$ cat config.mk
export PLATFORM = asap7
export DESIGN_NAME = pitfall_color_encoder
export DESIGN_NICKNAME = d
export VERILOG_FILES = /design/src/rtl/pitfall_color_encoder.sv
export SDC_FILE = /design/constraint.sdc
export NUM_CORES = 1
export LEC_CHECK = 0
export ABC_AREA = 1
export BUFFER_PORTS_ARGS = -buffer_cell BUFx3_ASAP7_75t_R
export CORE_ASPECT_RATIO = 0.9
export CORE_MARGIN = 1
export CORE_UTILIZATION = 60
export CORNER = TC
export DETAILED_ROUTE_END_ITERATION = 10
export PLACE_DENSITY = 0.85
export SYNTH_ARGS = -nofsm -noshare
export SYNTH_HDL_FRONTEND = slang
export SYNTH_HIERARCHICAL = 1
export SYNTH_MINIMUM_KEEP_SIZE = 0
export SYNTH_SLANG_ARGS = --single-unit
$ cat constraint.sdc
# times in ps, capacitances in fF
create_clock -name Clk -period 480 [get_ports Clk]
set_input_delay 96 -clock Clk [delete_from_list [all_inputs] [get_ports Clk]]
set_output_delay 96 -clock Clk [all_outputs]
set_load 5 [all_outputs]
$ cat src/rtl/pitfall_color_encoder.sv
// RGB888 -> 6-bit palette index encoder with row-major write addressing.
// Two-stage pipeline (quantize, then index remap) with valid/ready on both sides.

module pitfall_color_encoder_quant (
  input  logic [7:0] i_c,
  output logic [1:0] o_lvl,
  output logic       o_exact
);
  // Thresholds sit midway between the palette levels 00/55/AA/FF.
  always_comb begin
    if (i_c <= 8'h2A)      o_lvl = 2'd0;
    else if (i_c <= 8'h7F) o_lvl = 2'd1;
    else if (i_c <= 8'hD4) o_lvl = 2'd2;
    else                   o_lvl = 2'd3;
  end

  assign o_exact = (i_c == 8'h00) || (i_c == 8'h55) || (i_c == 8'hAA) || (i_c == 8'hFF);
endmodule

module pitfall_color_encoder #(
  parameter int WIDTH  = 32,
  parameter int HEIGHT = 32,
  parameter int ADDR_W = 10
) (
  input  logic              Clk,
  input  logic              Reset_n,
  input  logic              start,
  input  logic              in_valid,
  output logic              in_ready,
  input  logic [7:0]        Red,
  input  logic [7:0]        Green,
  input  logic [7:0]        Blue,
  output logic              out_valid,
  input  logic              out_ready,
  output logic [5:0]        out_index,
  output logic [ADDR_W-1:0] out_addr,
  output logic              out_exact,
  output logic              busy,
  output logic              done
);
  localparam int TOTAL     = WIDTH * HEIGHT;
  localparam int CNT_W     = ADDR_W + 1;
  localparam int STAGES    = 2;
  localparam int NUM_LANES = 3;
  localparam logic [ADDR_W-1:0] LAST_ADDR = ADDR_W'(TOTAL - 1);
  localparam logic [CNT_W-1:0]  TOTAL_CNT = CNT_W'(TOTAL);

  typedef enum logic {IDLE, RUN} state_t;

  state_t                          r_state;
  logic [STAGES:1]                 r_vld_pipe;
  logic [CNT_W-1:0]                r_acc_cnt;
  logic [ADDR_W-1:0]               r_addr;
  logic                            r_done;
  logic [NUM_LANES-1:0][1:0]       r_lvl;
  logic                            r_ex1;
  logic [5:0]                      r_idx;
  logic                            r_ex2;

  logic [NUM_LANES-1:0][7:0]       w_chan;
  logic [NUM_LANES-1:0][1:0]       w_lvl;
  logic [NUM_LANES-1:0]            w_ex;
  logic                            w_stall;
  logic                            w_accept;
  logic                            w_out_hs;
  logic [5:0]                      w_n;
  logic [5:0]                      w_idx;
  logic                            w_ex2;

  // Lane 2 = red, 1 = green, 0 = blue.
  assign w_chan = {Red, Green, Blue};

  pitfall_color_encoder_quant u_q [NUM_LANES-1:0] (
    .i_c    (w_chan),
    .o_lvl  (w_lvl),
    .o_exact(w_ex)
  );

  assign w_stall  = r_vld_pipe[STAGES] && !out_ready;
  assign in_ready = (r_state == RUN) && (r_acc_cnt < TOTAL_CNT) && !w_stall;
  assign w_accept = in_valid && in_ready;
  assign w_out_hs = r_vld_pipe[STAGES] && out_ready;

  // Palette lacks pure red (n=12); it folds onto FF,00,55 and everything above shifts down.
  always_comb begin
    w_n   = {r_lvl[1], r_lvl[2], r_lvl[0]};
    w_idx = w_n;
    w_ex2 = r_ex1;
    if (w_n == 6'd12)     w_ex2 = 1'b0;
    else if (w_n > 6'd12) w_idx = w_n - 6'd1;
  end

  always_ff @(posedge Clk or negedge Reset_n) begin
    if (!Reset_n) begin
      r_state    <= IDLE;
      r_vld_pipe <= '0;
      r_acc_cnt  <= '0;
      r_addr     <= '0;
      r_done     <= 1'b0;
      r_lvl      <= '0;
      r_ex1      <= 1'b0;
      r_idx      <= '0;
      r_ex2      <= 1'b0;
    end else begin
      r_done <= 1'b0;
      if (!w_stall) begin
        r_vld_pipe <= {r_vld_pipe[1], w_accept};
        if (w_accept) begin
          r_lvl <= w_lvl;
          r_ex1 <= &w_ex;
        end
        if (r_vld_pipe[1]) begin
          r_idx <= w_idx;
          r_ex2 <= w_ex2;
        end
      end
      case (r_state)
        IDLE: begin
          // A start coinciding with done is dropped.
          if (start && !r_done) begin
            r_state   <= RUN;
            r_acc_cnt <= '0;
            r_addr    <= '0;
          end
        end
        RUN: begin
          if (w_accept) r_acc_cnt <= r_acc_cnt + 1'b1;
          if (w_out_hs) begin
            if (r_addr == LAST_ADDR) begin
              r_done  <= 1'b1;
              r_state <= IDLE;
            end else begin
              r_addr <= r_addr + 1'b1;
            end
          end
        end
        default: r_state <= IDLE;
      endcase
    end
  end

  assign out_valid = r_vld_pipe[STAGES];
  assign out_index = r_idx;
  assign out_exact = r_ex2;
  assign out_addr  = r_addr;
  assign busy      = (r_state == RUN);
  assign done      = r_done;
endmodule

==> key figures, run 1 <==
Layout
  • Area overhead of the layout relative to synthesis: 16.48%
  • Storage cell area: 14.78 um^2
  • Antenna Cells: 0
  • Share of final-layout standard cells stronger than drive strength 1: 25.37%
  • Fill count: 390
  • Number of nets in the finished design: 438
  • Area occupied by multi-input gates: 23.59 um^2
  • Post-route insts no fill: 468

Yosys
  • Predominant post-synthesis flop cell: DFFASRHQNx1
  • Commonest cells post-synth: INVx1 (46), NOR2x1 (42), DFFASRHQNx1 (39)
  • Cell accounting for the most synthesized area: DFFASRHQNx1
  • Mapped Avg Cell Area: 0.1292 um^2
  • Area share of the largest cell type after synthesis: 34.88%
  • Post-synthesis instance area: 42.38 um^2
  • Number of synthesis warnings: 35
  • Share of flip-flops with an asynchronous set or reset after synthesis: 100.0%
  • Sequential share of the synthesized area: 34.88%
  • Area contributors post-synth: DFFASRHQNx1 (35%), NOR2x1 (8.7%), NAND2x1 (7.8%)
  • Synthesized instance count: 328
  • Number of synthesized register bits: 39
  • Distinct cell type count of the synthesized netlist: 32
  • Most numerous cell in the Yosys netlist: INVx1

Power
  • Power spent charging and discharging nets: 82.45 uW
  • Cell leakage power: 0.03678 uW
  • Share of total power consumed by net switching: 38.16%
  • Clock group share of total power: 27.2%
  • Max rail drop VDD: 1.415 mV
  • Total power per unit cell area: 4377 nW/um^2
  • Cell internal power dissipation: 133.6 uW
  • Sequential group share of total power: 40.6%
  • Overall power of the completed layout: 216.1 uW
  • Combinational fraction of design power: 32.2%

Placement
  • Post-DP HPWL: 574 um
  • Total of buffers placed on input and output ports: 49
  • Post-Place Cells: 460
  • Routability congestion estimate from global placement: 0.5775

Timing
  • Rel. slew slack: 60.33%
  • Count of endpoints failing hold in the final timing report: 0
  • Final worst path period need: 360.7 ps
  • Clock Skews: 6.438 ps
  • Setup tns final: 0 ps
  • Number of pins with negative max-slew slack in the final report: 0
  • Final worst-path cycle share: 75.14%
  • Setup repair after global routing missed its margin: false
  • Measured slew at the worst slew-check pin: 126.9 ps
  • Highest clock rate: 2772 MHz
  • Total setup violations reported at the end of the flow: 0

Critical path
  • Path depth of the worst reg2reg path: 7
  • Worst EP arrival: 265 ps
  • Worst Path Required: 384 ps
  • Sort of element at the end of the critical path: output port
  • Critical Path Start Type: register
  • Kind of critical path: register to output port
  • CP max FO: 8

Clock network
  • CTS H-tree depth: 2
  • Setup Fix Bufs, Post-CTS: 0
  • Post-cts hold buffer count: 0
  • CTS tree: done
  • Maximum count of clock buffers along a single path: 2
  • Worst-path clk slew: 39 ps
  • CTS Buf Count: 5
  • CTS root buffer: BUFx2
  • Post-cts resize count: 0
  • Number of clock sinks: 39
  • Worst-skew pair later-pin latency: 54 ps

Detailed routing
  • Routed wire length on M3: 337 um
  • Number of remaining DRC errors: 0
  • Vias: 2919
  • M4 Routed Length: 64 um
  • Average routed wire per standard cell: 1.455 um
  • Total routed wire length on the M2 layer: 260 um
  • Number of vias per cell: 6.237
  • Iteration-0 DRC count of the detailed router: 30
  • Total iterations of the first detailed-routing run: 2
  • Post-DRT Antenna Nets: 0
  • Total Routed Length: 681 um

Global route
  • Wire length of the first global-routing pass: 1185 um
  • Global-route total usage across every layer: 8.149%
  • Maximum number of pins on one net before global-route repair: 40
  • Via count of the first global-routing pass: 2782
  • Global route overflow: 0

Die
  • Width of the chip: 10.86 um
  • Starting utilization of the core area: 61.50%
  • Core Box Area: 68.92 um^2
  • Top-level I/O count: 50
  • Site row count: 29
  • Height of the die: 9.973 um
  • Die outline area: 108.3 um^2

Min path
  • Type of the tightest min-delay check: input port to register
  • Hold depth: 2

Run
  • Maximum Capacitance Violations: 0

Status
  • Outcome: finished clean
[cell families after synthesis]
logic type | share of synthesized area (%)
AO/OA/AOI/OAI | 21.36
XOR/XNOR | 1.892
buffers and inverters | 9.357
flip-flops | 34.88
other | 0.1032
AND/OR/NAND/NOR | 32.40
[cells in the final DEF (no fill, tap or decap)]
| cell | n |
|---|---|
| AND2x2 | 10 |
| AND3x1 | 15 |
| AND4x1 | 1 |
| AO21x1 | 15 |
| AO22x1 | 1 |
| AO22x2 | 1 |
| AOI21x1 | 28 |
| AOI22x1 | 2 |
| BUFx10 | 1 |
| BUFx2 | 5 |
| BUFx3 | 49 |
| BUFx8 | 1 |
| DFFASRHQNx1 | 39 |
| INVx1 | 46 |
| INVx2 | 3 |
| INVx3 | 2 |
| INVx4 | 1 |
| INVx8 | 1 |
| NAND2x1 | 38 |
| NAND2x2 | 8 |
| NAND3x1 | 3 |
| NOR2x1 | 42 |
| NOR2x2 | 4 |
| NOR3x1 | 11 |
| OA21x2 | 10 |
| OAI21x1 | 21 |
| OAI22x1 | 3 |
| OR2x2 | 3 |
| OR3x1 | 1 |
| OR4x1 | 1 |
| TIEHIx1 | 39 |
| XOR2x2 | 5 |
[power by group through the flow]
stage / clock network, uW / logic (uW) / registers [uW]
final: 58.9 / 69.6 / 87.6
after floorplan: 0 / 55.8 / 85.9
after detailed placement: 0 / 69.6 / 90.2
after global routing: 62.2 / 72.9 / 88.0
after CTS: 59.6 / 69.8 / 87.6
after global placement: 0 / 68.9 / 90.0
[worst max-delay path, stage by stage, from the launching register on]
cell,delay (ps)
DFFASRHQNx1,118
INVx8,20
NAND2x2,16
NOR2x2,22
BUFx3,31
[metal layers]
| layer | GRT usage [%] | vias to the layer above | share of wire [%] |
|---|---|---|---|
| M5 | 2.072 | 0 | 2.8 |
| M7 | 0 | - | 0 |
| M2 | 18.29 | 1575 | 38 |
| M3 | 16.76 | 154 | 49 |
| M4 | 2.478 | 28 | 9.4 |
| M6 | 0 | 0 | 0 |
| M1 | - | 1162 | - |
[state kept, by name, indices dropped and copies added (netlist names)]
signal and cells:
out_index 6, r_acc_cnt 11, out_exact 1, r_ex1 1, done 1, r_vld_pipe 2, busy 1, out_addr 10
r_lvl 6
[through the flow]
step	utilization [%]	hold WS, ps	setup WS, ps	area [um^2]
2_1_floorplan	-	55.79	207.5	44.05
3_3_place_gp	70.45	58.71	161.9	48.55
3_5_place_dp	70.45	59.25	159.3	48.55
4_1_cts	71.63	45.83	120.1	49.37
5_1_grt	71.63	44.47	111.0	49.37
6_report	71.63	46.76	119.3	49.37
[path summary, 6_finish.rpt]
path	start	end	slack, ps
min in group asynchronous	Reset_n	out_addr[6]	50
worst min register to register	r_vld_pipe[1]	r_vld_pipe[2]	56
worst max-delay path	busy	in_ready	119
max in group asynchronous	Reset_n	r_lvl[0]	395
worst max register to register	busy	r_acc_cnt[0]	147
worst min-delay path	out_ready	r_vld_pipe[2]	47
[final cells by class]
cell class	instances	share of cell area (%)
inverters	52	5.050
clock inverters	1	0.1477
multi-input cells	223	47.78
repair buffers	49	8.683
flip-flops and latches	39	29.95
clock buffers	7	1.506
well taps	58	3.426
tie cells	39	3.455
No activity file was read; power rests on OpenSTA's default activity.
==> run 2: changes to the inputs <==
Settings changed: CORE_UTILIZATION 60 to 58, PLACE_DENSITY 0.85 to 0.82.
Clock period 480 ps to 350 ps, I/O delays scaled along.
==> key figures, run 2 (same netlist as run 1, synthesis figures left out) <==
Status
  • Outcome: finished clean

Critical path
  • Sort of element at the end of the critical path: output port
  • CP max FO: 7 (-1)
  • Worst Path Buf+Inv: 2 (unchanged)
  • Critical Path Start Type: register
  • Crit path max-delay cell type: DFFASRHQNx1
  • Levels on crit path: 4 (unchanged)
  • Kind of critical path: register to output port
  • Slowest stage delay, CP: 100 ps (-18 ps)
  • Worst Path Required: 280 ps (-104 ps)
  • CP cell instances: INVx8, NAND2x2, NOR2x2, BUFx3
  • Worst EP arrival: 242 ps (-23 ps)
  • Path depth of the worst reg2reg path: 7 (unchanged)
  • Cell family contributing the most delay on the critical path: flip-flops

Timing
  • Rel. slew slack: 61.10% (+0.77 points)
  • Setup tns final: 0 ps (unchanged)
  • Total setup violations reported at the end of the flow: 0 (unchanged)
  • Measured slew at the worst slew-check pin: 124.5 ps (-2.460 ps)
  • Final worst path period need: 311.6 ps
  • Final worst-path cycle share: 89.04%
  • Setup repair after global routing missed its margin: false
  • Highest clock rate: 3209 MHz
  • Count of endpoints failing hold in the final timing report: 0 (unchanged)
  • Number of pins with negative max-slew slack in the final report: 0 (unchanged)
  • Clock Skews: 5.485 ps (-0.9534 ps)

Power
  • Max rail drop VDD: 2.103 mV (+49%)
  • Cell leakage power: 0.03751 uW (+2.0%)
  • Total power per unit cell area: 6011 nW/um^2 (+37%)

Detailed routing
  • Total iterations of the first detailed-routing run: 2 (unchanged)
  • Number of remaining DRC errors: 0 (unchanged)
  • Number of vias per cell: 6.184 (-0.85%)
  • Post-DRT Antenna Nets: 0 (unchanged)
  • Total Routed Length: 688 um (+1.0%)
  • Average routed wire per standard cell: 1.455 um (about the same)
  • Vias: 2925 (+0.21%)
  • Iteration-0 DRC count of the detailed router: 38 (+27%)

Layout
  • Area overhead of the layout relative to synthesis: 17.51%
  • Most frequent cells in the layout: BUFx3 (54), INVx1 (46), NOR2x1 (42), DFFASRHQNx1 (39), TIEHIx1 (39)
  • Most common cell after layout, fill and taps aside: BUFx3
  • Top reg by flops: r_acc_cnt
  • Fill count: 400 (+2.6%)
  • Post-route insts no fill: 473 (+1.1%)
  • Share of final-layout standard cells stronger than drive strength 1: 26.27% (+0.90 points)
  • Number of nets in the finished design: 443 (+1.1%)
  • Flip-flop count of the largest register, all copies and words added: 11 (unchanged)
  • Antenna Cells: 0 (unchanged)

Global route
  • Global-route total usage across every layer: 8.257% (+0.11 points)
  • Maximum number of pins on one net before global-route repair: 40 (unchanged)
  • M2 Usage GRT: 18.81% (+0.51 points)
  • Wire length of the first global-routing pass: 1206 um (+1.8%)
  • Via count of the first global-routing pass: 2792 (+0.36%)
  • M3 usage in global routing: 16.08% (-0.69 points)
  • Global-route M4 utilization: 3.058% (+0.58 points)
  • Global route overflow: 0 (unchanged)
  • Most utilized layer in the global route result: M2

Clock network
  • Setup Fix Bufs, Post-CTS: 0 (unchanged)
  • Number of clock sinks: 39 (unchanged)
  • CTS Buf Count: 5 (unchanged)
  • Post-cts hold buffer count: 0 (unchanged)
  • CTS root buffer: BUFx2
  • Worst-skew pair later-pin latency: 53 ps (about the same)
  • Maximum count of clock buffers along a single path: 2 (unchanged)
  • Post-cts resize count: 0 (unchanged)
  • Worst-path clk slew: 35 ps (-4 ps)
  • CTS H-tree depth: 2 (unchanged)
  • CTS tree: done

Die
  • Top-level I/O count: 50 (unchanged)
  • Core Box Area: 70.19 um^2 (+1.8%)
  • Height of the die: 10.11 um (+1.4%)
  • Site row count: 29 (unchanged)
  • Width of the chip: 11.01 um (+1.4%)
  • Die outline area: 111.3 um^2 (+2.8%)
  • Starting utilization of the core area: 60.39% (-1.1 points)

Min path
  • Type of the tightest min-delay check: input port to register
  • Hold depth: 2 (unchanged)

Placement
  • Total of buffers placed on input and output ports: 49 (unchanged)
  • Post-Place Cells: 465 (+1.1%)
  • Post-DP HPWL: 577.3 um (+0.57%)
  • Routability congestion estimate from global placement: 0.5778 (about the same)

Run
  • Maximum Capacitance Violations: 0 (unchanged)
==> run 2: changes by cell type in the layout (fill, tap and decap cells not counted), sizes merged <==
cell  delta
BUF      +5
==> run 2: cell type report <==
cell class	instances	area, um^2	share of cell area (%)
clock inverter	1	0.07290	0.1464
sequential	39	14.78	29.68
timing repair buffer	54	4.724	9.485
multi-input combinational	223	23.59	47.37
tap	58	1.691	3.396
tie	39	1.706	3.425
inverter	52	2.493	5.006
clock buffer	7	0.7436	1.493
==> run 2: power breakdown <==
group / switching, uW / leakage [uW] / internal (uW)
clock network: 43.4 / 0.000964 / 37.2
registers: 10.3 / 0.00674 / 107
logic: 59.9 / 0.0298 / 41.1
==> run 2: per-stage QoR <==
| step | area (um^2) | power (uW) | setup WS (ps) | utilization, % | hold WS, ps |
|---|---|---|---|---|---|
| 6_report | 49.81 | 299.4 | 38.37 | 70.96 | 24.95 |
| 5_1_grt | 49.81 | 310.6 | 26.21 | 70.96 | 19.04 |
| 4_1_cts | 49.81 | 301.1 | 36.75 | 70.96 | 22.12 |
| 3_5_place_dp | 48.99 | 222.6 | 45.78 | 69.80 | 58.46 |
| 3_3_place_gp | 48.99 | 221.5 | 54.23 | 69.80 | 58.47 |
| 2_1_floorplan | 44.05 | 194.4 | 78.27 | - | 48.84 |
==> run 2: worst paths after layout <==
| path | from | to | slack (ps) |
|---|---|---|---|
| max | busy | in_ready | 38 |
| min | out_ready | r_vld_pipe[2] | 25 |
| max reg2reg | busy | r_acc_cnt[0] | 39 |
| min reg2reg | out_index[0] | out_index[0] | 55 |
| max in group asynchronous | Reset_n | r_lvl[2] | 290 |
| min in group asynchronous | Reset_n | out_exact | 25 |
==> run 2: routing by layer <==
layer / part of all wire [%] / routed length, um
M6: 0 / 0
M7: 0 / 0
M2: 39 / 265
M5: 3.8 / 26
M3: 47 / 326
M4: 10 / 70
==> run 3: changes to the inputs <==
Settings changed: CORE_UTILIZATION 58 to 52, PLACE_DENSITY 0.82 to 0.78.
Clock period 350 ps to 270 ps, I/O delays scaled along.
==> key figures, run 3 (same netlist as run 1, synthesis figures left out) <==
Die
  • Top-level I/O count: 50 (unchanged)
  • Starting utilization of the core area: 53.58% (-6.8 points)
  • Die outline area: 121.7 um^2 (+9.3%)
  • Width of the chip: 11.52 um (+4.6%)
  • Site row count: 31 (+6.9%)
  • Height of the die: 10.56 um (+4.5%)
  • Core Box Area: 79.10 um^2 (+13%)

Timing
  • Rel. slew slack: 59.71% (-1.4 points)
  • Highest clock rate: 3808 MHz
  • Clock Skews: 6.116 ps (+0.6312 ps)
  • Count of endpoints failing hold in the final timing report: 0 (unchanged)
  • Final worst-path cycle share: 97.26%
  • Total setup violations reported at the end of the flow: 0 (unchanged)
  • Number of pins with negative max-slew slack in the final report: 0 (unchanged)
  • Setup repair after global routing missed its margin: false
  • Final worst path period need: 262.6 ps
  • Setup tns final: 0 ps (unchanged)
  • Measured slew at the worst slew-check pin: 128.9 ps (+4.470 ps)

Clock network
  • Worst-skew pair later-pin latency: 54 ps (about the same)
  • CTS root buffer: BUFx2
  • Maximum count of clock buffers along a single path: 2 (unchanged)
  • Number of clock sinks: 39 (unchanged)
  • Worst-path clk slew: 32 ps (-3 ps)
  • CTS Buf Count: 5 (unchanged)
  • CTS H-tree depth: 2 (unchanged)
  • CTS tree: done

Detailed routing
  • Number of vias per cell: 6.089 (-1.5%)
  • Total Routed Length: 731 um (+6.3%)
  • Number of remaining DRC errors: 0 (unchanged)
  • M4 Routed Length: 68 um (-2.9%)
  • Post-DRT Antenna Nets: 0 (unchanged)
  • Iteration-0 DRC count of the detailed router: 49 (+29%)
  • Average routed wire per standard cell: 1.483 um (+1.9%)
  • Total iterations of the first detailed-routing run: 4 (+2)
  • Highest Signal Layer: M5
  • Vias: 3002 (+2.6%)
  • Total routed wire length on the M2 layer: 281 um (+6.0%)
  • Routed wire length on M3: 353 um (+8.3%)

Power
  • Power spent charging and discharging nets: 147.2 uW (+30%)
  • Cell leakage power: 0.04076 uW (+8.7%)
  • Overall power of the completed layout: 369.1 uW (+23%)
  • Total power per unit cell area: 7182 nW/um^2 (+19%)
  • Sequential group share of total power: 40.5% (+1.2 points)
  • Combinational fraction of design power: 38.4% (+4.6 points)
  • Cell internal power dissipation: 221.9 uW (+19%)
  • Max rail drop VDD: 2.685 mV (+28%)
  • Share of total power consumed by net switching: 39.87% (+1.9 points)
  • Clock group share of total power: 21.1% (-5.8 points)

Layout
  • Post-route design area: 51.39 um^2 (+3.2%)
  • Most common cell after layout, fill and taps aside: BUFx3
  • Flip-flop count of the largest register, all copies and words added: 11 (unchanged)
  • Antenna Cells: 0 (unchanged)
  • Share of final-layout standard cells stronger than drive strength 1: 29.47% (+3.2 points)
  • Post-route insts no fill: 493 (+4.2%)
  • Fill count: 450 (+13%)
  • Area overhead of the layout relative to synthesis: 21.26%
  • Top reg by flops: r_acc_cnt
  • Final core utilization: 64.98% (-6.0 points)
  • Most frequent cells in the layout: BUFx3 (68), INVx1 (46), NOR2x1 (40), DFFASRHQNx1 (39), TIEHIx1 (39)
  • Number of nets in the finished design: 460 (+3.8%)

Run
  • Maximum Capacitance Violations: 0 (unchanged)

Placement
  • Total placed instance area: 50.18 um^2 (+2.4%)
  • Post-DP HPWL: 610 um (+5.7%)
  • Post-Place Cells: 480 (+3.2%)
  • Routability congestion estimate from global placement: 0.5565 (-3.7%)
  • Total of buffers placed on input and output ports: 49 (unchanged)

Global route
  • Maximum number of pins on one net before global-route repair: 40 (unchanged)
  • Global route overflow: 0 (unchanged)
  • Global-route total usage across every layer: 7.825% (-0.43 points)
  • Via count of the first global-routing pass: 2902 (+3.9%)
  • Wire length of the first global-routing pass: 1260 um (+4.5%)

Critical path
  • CP max FO: 5 (-2)
  • Kind of critical path: register to output port
  • Worst EP arrival: 209 ps (-33 ps)
  • Sort of element at the end of the critical path: output port
  • Critical Path Start Type: register
  • Worst Path Required: 216 ps (-64 ps)

Status
  • Outcome: finished clean

Min path
  • Type of the tightest min-delay check: input port to asynchronous set/reset pin
-- run 3: path summary, 6_finish.rpt --
check	start	slack (ps)	depth (start not counted)	to
min in group Clk	out_ready	9	2	r_vld_pipe[2]
max reg2reg	r_vld_pipe[2]	9	8	out_addr[8]
max	busy	7	5	in_ready
min reg2reg	out_index[0]	56	1	out_index[0]
max in group asynchronous	Reset_n	226	1	out_addr[5]
min	Reset_n	7	1	out_addr[6]
-- run 3: area by class of cell --
| class | instances | area [um^2] | area share (%) |
|---|---|---|---|
| Clock buffer | 6 | 0.4374 | 0.8511 |
| Sequential cell | 39 | 14.78 | 28.77 |
| Multi-Input combinational cell | 223 | 23.71 | 46.13 |
| Tap cell | 62 | 1.808 | 3.518 |
| Timing Repair Buffer | 71 | 6.386 | 12.43 |
| Tie cell | 39 | 1.706 | 3.319 |
| Inverter | 52 | 2.493 | 4.851 |
| Clock inverter | 1 | 0.07290 | 0.1418 |
-- run 3: what timing repair did --
action | CTS | global route
gates resized for setup | 1 | 2
setup buffers | 2 | 5
cloned | 0 | 0
hold endpoints to repair | 0 | 0
endpoints found under the setup margin | 1 | 2
pin swaps | 0 | 0
hold buffers | 0 | 0
-- run 3: stage by stage --
step	hold slack [ps]	worst slack (ps)
2_1_floorplan	32.84	5.898
3_3_place_gp	58.24	18.92
3_5_place_dp	58.74	16.57
4_1_cts	6.776	0.9314
5_1_grt	5.582	0.6403
6_report	7.392	7.398
-- run 3: critical path, cell delays in order (launching register included) --
cell and delay, ps:
DFFASRHQNx1 67, BUFx6f 25, INVx8 8, NAND2x2 9, NOR2x2 20, BUFx6f 25
-- run 3: power groups by stage --
stage	combinational, uW	clock, uW	sequential, uW
floorplan	99.5	0	153
global placement	139	0	154
detailed placement	140	0	154
CTS	141	78.7	150
global route	149	83.0	150
finish	142	78.0	150
-- run 3: metal layers --
metal | GRT usage [%] | vias up
M1 | - | 1206
M2 | 17.54 | 1617
M3 | 15.89 | 151
M4 | 2.282 | 28
M5 | 2.390 | 0
M6 | 0 | 0
M7 | 0 | -
